## config.mk

```make
export PLATFORM = ihp-sg13g2
export DESIGN_NAME = switch_allocator
export DESIGN_NICKNAME = d
export VERILOG_FILES = /design/src/rtl/switch_allocator.sv
export SDC_FILE = /design/constraint.sdc
export NUM_CORES = 1
export LEC_CHECK = 0
export BUFFER_PORTS_ARGS = -buffer_cell sg13g2_buf_2
export CAP_MARGIN = 40
export CORE_ASPECT_RATIO = 0.6
export CORE_UTILIZATION = 38
export CTS_CLUSTER_DIAMETER = 120
export DETAILED_ROUTE_END_ITERATION = 10
export PLACE_DENSITY_LB_ADDON = 0.25
export SLEW_MARGIN = 10
export SYNTH_ARGS = -nofsm -noshare
export SYNTH_HDL_FRONTEND = slang
export SYNTH_SLANG_ARGS = --single-unit
```

## constraint.sdc

```tcl
create_clock -name clk -period 3 [get_ports clk]
set_clock_uncertainty 0.15 [all_clocks]
set_input_delay 0.15 -clock clk [delete_from_list [all_inputs] [get_ports clk]]
set_output_delay 0.15 -clock clk [all_outputs]
set_load 0.02 [all_outputs]
```

## src/rtl/switch_allocator.sv

```systemverilog
// switch_allocator: per-output round-robin switch allocator with wormhole locking.
// Each output port runs an IDLE/LOCKED FSM. In IDLE it grants one requesting input
// and then holds that input until it reports its tail flit has left the crossbar.
// Optional macro SA_WATCHDOG_EN: frees an output that stays LOCKED for TIMEOUT_CYC
// cycles and sets a sticky error flag.
module switch_allocator #(
    parameter int unsigned NUM_PORTS   = 5,
    parameter int unsigned PORT_W      = 3,
    parameter int unsigned TIMEOUT_CYC = 256
) (
    input  logic                        clk,
    input  logic                        reset,
    input  logic [NUM_PORTS-1:0]        i_switch_req,
    input  logic [NUM_PORTS*PORT_W-1:0] i_target_port,
    input  logic [NUM_PORTS-1:0]        i_packet_done,
    output logic [NUM_PORTS-1:0]        o_switch_ack,
    output logic [NUM_PORTS-1:0]        o_out_busy,
    output logic [NUM_PORTS*PORT_W-1:0] o_xbar_sel,
    output logic                        o_watchdog_err
);

    localparam logic [PORT_W-1:0] IDLE_SEL = PORT_W'(NUM_PORTS);

    // The idle select code must fit in PORT_W bits and the watchdog needs a nonzero limit.
    if (((1 << PORT_W) <= NUM_PORTS) || (TIMEOUT_CYC == 0)) begin : g_param_check
        $error("switch_allocator: invalid NUM_PORTS/PORT_W/TIMEOUT_CYC");
    end

    typedef enum logic {
        ST_IDLE   = 1'b0,
        ST_LOCKED = 1'b1
    } state_e;

    state_e               state_q [NUM_PORTS];
    state_e               state_d [NUM_PORTS];
    logic [PORT_W-1:0]    sel_q   [NUM_PORTS];
    logic [PORT_W-1:0]    sel_d   [NUM_PORTS];
    logic [PORT_W-1:0]    ptr_q   [NUM_PORTS];
    logic [PORT_W-1:0]    ptr_d   [NUM_PORTS];
    logic [NUM_PORTS-1:0] ack_q;
    logic [NUM_PORTS-1:0] ack_d;

    logic [PORT_W-1:0]    tgt_c   [NUM_PORTS];
    logic [NUM_PORTS-1:0] owned_c;

`ifdef SA_WATCHDOG_EN
    localparam int unsigned CNT_W = $clog2(TIMEOUT_CYC + 1);

    logic [CNT_W-1:0] cnt_q [NUM_PORTS];
    logic [CNT_W-1:0] cnt_d [NUM_PORTS];
    logic             err_q;
    logic             err_d;
`endif

    // Split the packed target bus into one index per input.
    always_comb begin
        for (int unsigned i = 0; i < NUM_PORTS; i++) begin
            tgt_c[i] = i_target_port[i*PORT_W +: PORT_W];
        end
    end

    // Inputs that currently hold an output; they may not compete for another one.
    always_comb begin
        owned_c = '0;
        for (int unsigned j = 0; j < NUM_PORTS; j++) begin
            for (int unsigned i = 0; i < NUM_PORTS; i++) begin
                if ((state_q[j] == ST_LOCKED) && (sel_q[j] == PORT_W'(i))) begin
                    owned_c[i] = 1'b1;
                end
            end
        end
    end

    // Per-output next state: round-robin grant in IDLE, release on owner's packet done in LOCKED.
    always_comb begin
        logic [NUM_PORTS-1:0] cand;
        logic                 found;
        logic                 rel;
        int unsigned          idx;
        int unsigned          win;

        cand  = '0;
        found = 1'b0;
        rel   = 1'b0;
        idx   = 0;
        win   = 0;
        ack_d = '0;
        for (int unsigned j = 0; j < NUM_PORTS; j++) begin
            state_d[j] = state_q[j];
            sel_d[j]   = sel_q[j];
            ptr_d[j]   = ptr_q[j];
        end
`ifdef SA_WATCHDOG_EN
        err_d = err_q;
        for (int unsigned j = 0; j < NUM_PORTS; j++) begin
            cnt_d[j] = cnt_q[j];
        end
`endif

        for (int unsigned j = 0; j < NUM_PORTS; j++) begin
            case (state_q[j])
                ST_IDLE: begin
                    for (int unsigned i = 0; i < NUM_PORTS; i++) begin
                        cand[i] = i_switch_req[i] && (tgt_c[i] == PORT_W'(j)) && !owned_c[i];
                    end
                    found = 1'b0;
                    win   = 0;
                    for (int unsigned off = 0; off < NUM_PORTS; off++) begin
                        idx = 32'(ptr_q[j]) + off;
                        if (idx >= NUM_PORTS) begin
                            idx = idx - NUM_PORTS;
                        end
                        for (int unsigned i = 0; i < NUM_PORTS; i++) begin
                            if (!found && cand[i] && (idx == i)) begin
                                found = 1'b1;
                                win   = i;
                            end
                        end
                    end
                    if (found) begin
                        state_d[j] = ST_LOCKED;
                        sel_d[j]   = PORT_W'(win);
                        ptr_d[j]   = (win + 1 == NUM_PORTS) ? '0 : PORT_W'(win + 1);
                        for (int unsigned i = 0; i < NUM_PORTS; i++) begin
                            if (win == i) begin
                                ack_d[i] = 1'b1;
                            end
                        end
`ifdef SA_WATCHDOG_EN
                        cnt_d[j] = '0;
`endif
                    end
                end
                ST_LOCKED: begin
                    rel = 1'b0;
                    for (int unsigned i = 0; i < NUM_PORTS; i++) begin
                        if ((sel_q[j] == PORT_W'(i)) && i_packet_done[i]) begin
                            rel = 1'b1;
                        end
                    end
`ifdef SA_WATCHDOG_EN
                    if (!rel) begin
                        if (cnt_q[j] == CNT_W'(TIMEOUT_CYC - 1)) begin
                            rel   = 1'b1;
                            err_d = 1'b1;
                        end else begin
                            cnt_d[j] = cnt_q[j] + CNT_W'(1);
                        end
                    end
`endif
                    if (rel) begin
                        state_d[j] = ST_IDLE;
                        sel_d[j]   = IDLE_SEL;
                    end
                end
                default: begin
                    state_d[j] = ST_IDLE;
                    sel_d[j]   = IDLE_SEL;
                end
            endcase
        end
    end

    // State registers; reset drops every lock and suppresses any pending ack.
    always_ff @(posedge clk) begin
        if (reset) begin
            for (int unsigned j = 0; j < NUM_PORTS; j++) begin
                state_q[j] <= ST_IDLE;
                sel_q[j]   <= IDLE_SEL;
                ptr_q[j]   <= '0;
            end
            ack_q <= '0;
        end else begin
            for (int unsigned j = 0; j < NUM_PORTS; j++) begin
                state_q[j] <= state_d[j];
                sel_q[j]   <= sel_d[j];
                ptr_q[j]   <= ptr_d[j];
            end
            ack_q <= ack_d;
        end
    end

`ifdef SA_WATCHDOG_EN
    // Lock-age counters and the sticky timeout flag.
    always_ff @(posedge clk) begin
        if (reset) begin
            for (int unsigned j = 0; j < NUM_PORTS; j++) begin
                cnt_q[j] <= '0;
            end
            err_q <= 1'b0;
        end else begin
            for (int unsigned j = 0; j < NUM_PORTS; j++) begin
                cnt_q[j] <= cnt_d[j];
            end
            err_q <= err_d;
        end
    end

    assign o_watchdog_err = err_q;
`else
    assign o_watchdog_err = 1'b0;
`endif

    // Output mapping straight from the registers.
    always_comb begin
        for (int unsigned j = 0; j < NUM_PORTS; j++) begin
            o_out_busy[j]                    = (state_q[j] == ST_LOCKED);
            o_xbar_sel[j*PORT_W +: PORT_W]   = sel_q[j];
        end
    end

    assign o_switch_ack = ack_q;

endmodule

```

==> results of run 1 <==
==> metrics by stage <==
step,cell area [sq um],worst slack (ns),power (W),util,instances
final,11060,0.2188,0.002933,0.4116,988
after global routing,11060,0.06958,0.003110,0.4116,988
after CTS,11050,0.3062,0.002887,0.4109,986
after detailed placement,10840,0.3249,0.002504,0.4031,977
after global placement,10840,0.3281,0.002520,0.4031,977
after floorplan,10910,0.8200,0.002147,-,965
==> flip-flops by register name, indices dropped and copies added (netlist names) <==
signal / flops
ptr_q: 15
sel_q: 15
o_switch_ack: 5
state_q: 5
==> cells in the final DEF (no fill, tap or decap), types with 4 or more instances in the layout <==
cell type / Yosys / layout
tiehi: 1 / 40
and3_1: 23 / 23
dfrbpq_1: 40 / 40
nand2_1: 69 / 69
a21oi_2: 4 / 4
buf_2: 27 / 54
a221oi_1: 43 / 43
buf_1: 62 / 70
nor3_1: 30 / 30
o21ai_1: 64 / 64
and2_1: 29 / 29
nand3b_1: 7 / 7
nor2b_2: 4 / 4
nand4_1: 29 / 29
inv_1: 37 / 37
or3_1: 10 / 10
mux2_1: 8 / 8
xnor2_1: 5 / 5
nor2b_1: 26 / 26
nand2b_1: 22 / 22
nor2_1: 98 / 98
or2_1: 13 / 13
a21o_1: 26 / 26
buf_8: 6 / 9
a21oi_1: 81 / 81
nand3_1: 45 / 45
nor4_1: 15 / 15
and4_1: 26 / 26
a22oi_1: 47 / 47
==> path summary, 6_finish.rpt <==
kind | slack [ns] | from | cells past startpoint | endpoint
setup / recovery | 0.22 | sel_q[0][11] | 11 | o_switch_ack[4]
hold / removal | 0.19 | reset | 3 | ptr_q[0][5]
setup reg to reg | 0.22 | sel_q[0][11] | 11 | o_switch_ack[4]
hold reg to reg | 0.20 | ptr_q[0][14] | 2 | ptr_q[0][14]
==> area by class of cell <==
class                           count  area (sq um)  share of cell area
Multi-Input combinational cell    737          7395              0.6684
Clock buffer                        9         212.3             0.01919
Tie cell                           41         297.6             0.02689
Inverter                           37         201.4             0.01820
Timing Repair Buffer              124         997.9             0.09019
Sequential cell                    40          1960              0.1771
==> repair_timing <==
item                       4_1_cts  5_1_grt
setup endpoints to repair        0        1
setup buffers                    0        2
gates resized for setup          0        0
==> per-layer routing <==
layer,vias to the layer above,track usage,routed length [um]
Metal1,3444,-,-
Metal2,3309,0.1898,12550
Metal3,254,0.1991,17120
Metal4,19,0,1148
Metal5,-,0.001099,171
==> power by group <==
group / switching (W) / internal [W] / total (W)
clock network: 0.000156 / 0.000220 / 0.000377
logic: 0.000971 / 0.000548 / 0.00152
registers: 0.000131 / 0.000905 / 0.00104
total: 0.00126 / 0.00167 / 0.00293
==> kinds of logic after synthesis <==
family / count (synthesis) / synth area share
AND/OR/NAND/NOR: 455 / 0.4007
multiplexers: 9 / 0.01725
other: 2 / 0.001366
flip-flops: 40 / 0.1845
AO/OA/AOI/OAI: 265 / 0.2671
buffers and inverters: 147 / 0.1182
XOR/XNOR: 8 / 0.01093
==> worst min-delay path, delay by kind of cell <==
family | cells | cell delay (ns)
buffers and inverters | 2 | 0.25
AND/OR/NAND/NOR | 1 | 0.07
==> impl_metrics.json, run 1 <==
{
  "grt_max_degree": 9,
  "ios": 53,
  "clk_path_buf_depth": 2,
  "gp_congestion": 0.5394,
  "netlist_area_sq_um": 10630,
  "worst_pin_slew_ns": 0.6116,
  "fin_crit_ns": 2.781,
  "drc_errors": 0,
  "end_kind": "flip-flop",
  "path_cells": "nor2b_2 > a22oi_1 > buf_1 > and3_1 > a22oi_1 > o21ai_1 > nor4_1 > nor2_1 > a21oi_1 > nor4_1 > a21oi_1",
  "crit_fanout": 7,
  "cts.clk_slew.worst_paths_ns": 0.03,
  "path_class": "flip-flop to flip-flop",
  "post_synth_main_area_contributors": "dfrbpq_1 (18%), a21oi_1 (6.9%), nor2_1 (6.7%)",
  "synth_top_area_frac": 0.1845,
  "finalNetCount": 1017,
  "yosysUniqueCellTypes": 38,
  "area_growth_syn_to_layout_pct": 4.132,
  "fmax_mhz": 359.6,
  "hpwl_um": 25820,
  "vias": 7026,
  "fin_setup_tns_ns": 0,
  "rsz0062_at_grt": "false",
  "setup_viol": 0,
  "outcome": "finished, final reports clean",
  "initial_core_util": 0.3952,
  "power.density_nw_per_um2": 265.1,
  "yosysMostFrequentCell": "nor2_1",
  "wl_um": 30990,
  "period_share": 0.9271,
  "groute.usage.overall": 0.09823,
  "ant_nets": 0,
  "peakVddDrop_v": 0.008497,
  "clkLatencyLatePin_ns": 0.18,
  "critPathBufInv": 1,
  "holdWs_ns": 0.1936,
  "startpoint_type": "flip-flop",
  "row_count": 33,
  "tapCellCount": 0,
  "die_area_sq_um": 41280,
  "critPathRequiredTime_ns": 2.89,
  "final_hold_viol_count": 0,
  "hold_buffers": 0,
  "first_pass_iters": 5,
  "die_h_um": 164.5,
  "min_path_type": "input pin to flip-flop",
  "core-area_sq_um": 26880,
  "avgSynthCellArea_sq_um": 11.47,
  "synthCells": 926,
  "drt_iter0_drc": 543,
  "cts-root-buf": "buf_8",
  "power.leakage_nw": 1017,
  "slew_headroom": 0.7561,
  "grt_pass1_wl_um": 46580,
  "clock_sinks": 40,
  "antenna_found_initial": 0,
  "critical_path_arrival_ns": 2.67,
  "cpMaxStageDelayCell": "a22oi_1",
  "io_buffers": 51,
  "wl_per_cell_um": 31.37,
  "cts_buffers": 9,
  "synth_common_cells": "nor2_1 (98), a21oi_1 (81), nand2_1 (69)",
  "first_global_vias": 7056,
  "grt-ovfl-total": 0,
  "drv_slew": 0,
  "cpPeakStageDelay_ns": 0.34,
  "num-fill-cells": 1795,
  "antenna_cells": 0,
  "synth_top_cell_by_area": "dfrbpq_1",
  "die_x_um": 250.9,
  "cts_htree_levels": 3,
  "tritoncts": "done",
  "viasPerCell": 7.111,
  "seq_area_frac_synth": 0.1845,
  "maxCapViolations": 0,
  "crit_family": "compound AO/OA/AOI/OAI gates",
  "synthFlopType": "dfrbpq_1",
  "fanout_violations": 0,
  "drive_gt1_frac": 0.08097,
  "yosys_warnings": 4,
  "synth_seq_cells": 40
}
No activity file was read; power rests on OpenSTA's default activity.
==> run 2, diff against run 1 <==
--- a/config.mk
+++ b/config.mk
@@ -9,6 +9,7 @@
 export CAP_MARGIN = 40
 export CORE_ASPECT_RATIO = 0.6
 export CORE_UTILIZATION = 38
+export CTS_BUF_LIST = sg13g2_buf_16
 export CTS_CLUSTER_DIAMETER = 120
 export DETAILED_ROUTE_END_ITERATION = 10
 export PLACE_DENSITY_LB_ADDON = 0.25
==> run 2 against run 1 <==
  * Critical path depth grew 3
  * Sequential cell count is the same
  * Combinational power is essentially flat
==> impl_metrics.json, run 2 (synthesized netlist as in run 1, its figures left out) <==
{
  "outcome": "finished, final reports clean",
  "area_growth_syn_to_layout_pct": 5.977,
  "clkLatencyLatePin_ns": 0.16,
  "reg2reg_to": "o_switch_ack[1]",
  "path_class": "flip-flop to flip-flop",
  "reg_top3": "ptr_q (15), sel_q (15)",
  "final_cell_mix": "nor2_1 (98), a21oi_1 (81), buf_1 (70)",
  "wl_um": 31050,
  "fanout_violations": 0,
  "peakVddDrop_v": 0.01004,
  "viasPerCell": 7.137,
  "wl_per_cell_um": 31.43,
  "groute.usage.overall": 0.09819,
  "final_hold_viol_count": 0,
  "ios": 53,
  "end_kind": "flip-flop",
  "core-area_sq_um": 26880,
  "finalNetCount": 1017,
  "cts_htree_levels": 3,
  "grt-ovfl-total": 0,
  "drc_errors": 0,
  "tritoncts": "done",
  "clock_sinks": 40,
  "critical_path_arrival_ns": 2.65,
  "rsz0062_at_grt": "false",
  "initial_core_util": 0.3952,
  "num-fill-cells": 1769,
  "antenna_found_initial": 0,
  "die_h_um": 164.5,
  "worstHoldStart": "reset",
  "critPathBufInv": 4,
  "row_count": 33,
  "cts-root-buf": "buf_16",
  "reg2reg_setup_slack_ns": 0.24,
  "reg2regPathDepth": 14,
  "layout_commonest_cell": "nor2_1",
  "gp_congestion": 0.5394,
  "crit_fanout": 8,
  "hpwl_um": 25820,
  "critPathRequiredTime_ns": 2.89,
  "slew_headroom": 0.7568,
  "period_share": 0.9192,
  "vias": 7051,
  "reg2reg_from": "sel_q[0][6]",
  "clk_path_buf_depth": 2,
  "fmax_mhz": 362.6,
  "first_global_vias": 7052,
  "drt_iter0_drc": 452,
  "power.density_nw_per_um2": 282.8,
  "cpPeakStageDelay_ns": 0.29,
  "pre_cts_slack_ns": 0.3249,
  "crit_family": "compound AO/OA/AOI/OAI gates",
  "cpMaxStageDelayCell": "dfrbpq_1",
  "timing.critical_path.to": "o_switch_ack[1]",
  "die_x_um": 250.9,
  "drv_slew": 0,
  "startpoint_type": "flip-flop",
  "tapCellCount": 0,
  "fin_crit_ns": 2.758,
  "cp.depth": 14,
  "io_buffers": 51,
  "die_area_sq_um": 41280,
  "maxCapViolations": 0,
  "fin_setup_tns_ns": 0,
  "first_pass_iters": 4,
  "worst_pin_slew_ns": 0.6099,
  "power.leakage_nw": 1013,
  "min_path_type": "input pin to flip-flop",
  "cts_buffers": 9,
  "path_cells": "nor2_2 > a221oi_1 > buf_1 > buf_1 > nand4_1 > buf_1 > buf_1 > o21ai_1 > a221oi_1 > a221oi_1 > a21o_1 > a21oi_1 > a221oi_1 > a21oi_1",
  "grt_max_degree": 9,
  "antenna_cells": 0,
  "holdWs_ns": 0.1889,
  "ant_nets": 0,
  "setup.worst_path.start": "sel_q[0][6]",
  "drive_gt1_frac": 0.08097,
  "cts.clk_slew.worst_paths_ns": 0.02,
  "setup_viol": 0,
  "setup_ws_ns": 0.2424,
  "grt_pass1_wl_um": 46530
}
## run 2: how the worst min path moves through the flow
stage	slack (ns)	endpoint	depth (start not counted)
after floorplan	0.19	o_switch_ack[0]	0
after global placement	0.20	ptr_q[0][14]	2
after detailed placement	0.20	ptr_q[0][14]	2
after CTS	0.19	sel_q[0][4]	3
after global routing	0.21	ptr_q[0][4]	3
final	0.19	ptr_q[0][5]	3
## run 2: where the power goes
part,switching [W],internal (W)
clock,0.000190,0.000435
combinational,0.000972,0.000548
sequential,0.000132,0.000907
total,0.00129,0.00189
## run 2: timing repair
action	CTS	global route
setup endpoints to repair	0	1
hold buffers	0	0
setup buffers	0	2
gates resized for setup	0	0
## run 2: tightest hold or removal path: cells and delay by family
kind	cells	cell delay, ns
buf+inv	2	0.24
simple gates	1	0.07
## run 2: through the flow
step | power (W) | instances | utilization | area (sq um)
after floorplan | 0.002147 | 965 | - | 10910
after global placement | 0.002520 | 977 | 0.4031 | 10840
after global routing | 0.003358 | 988 | 0.4188 | 11260
after CTS | 0.003137 | 986 | 0.4182 | 11240
after detailed placement | 0.002504 | 977 | 0.4031 | 10840
final | 0.003184 | 988 | 0.4188 | 11260
## run 2: area by class of cell
type	instances	area [sq um]	share of cell area
clock buffers	9	408.2	0.03626
tie cells	41	297.6	0.02643
inverters	37	201.4	0.01789
multi-input cells	737	7395	0.6568
flip-flops and latches	40	1960	0.1740
repair buffers	124	997.9	0.08862
## run 2: layer usage
metal,up-vias,global-route usage,part of all wire,wire [um]
Metal1,3441,-,-,-
Metal2,3348,0.1894,0.41,12580
Metal3,241,0.1993,0.55,17010
Metal4,21,0,0.037,1152
Metal5,-,0.001099,0.010,312
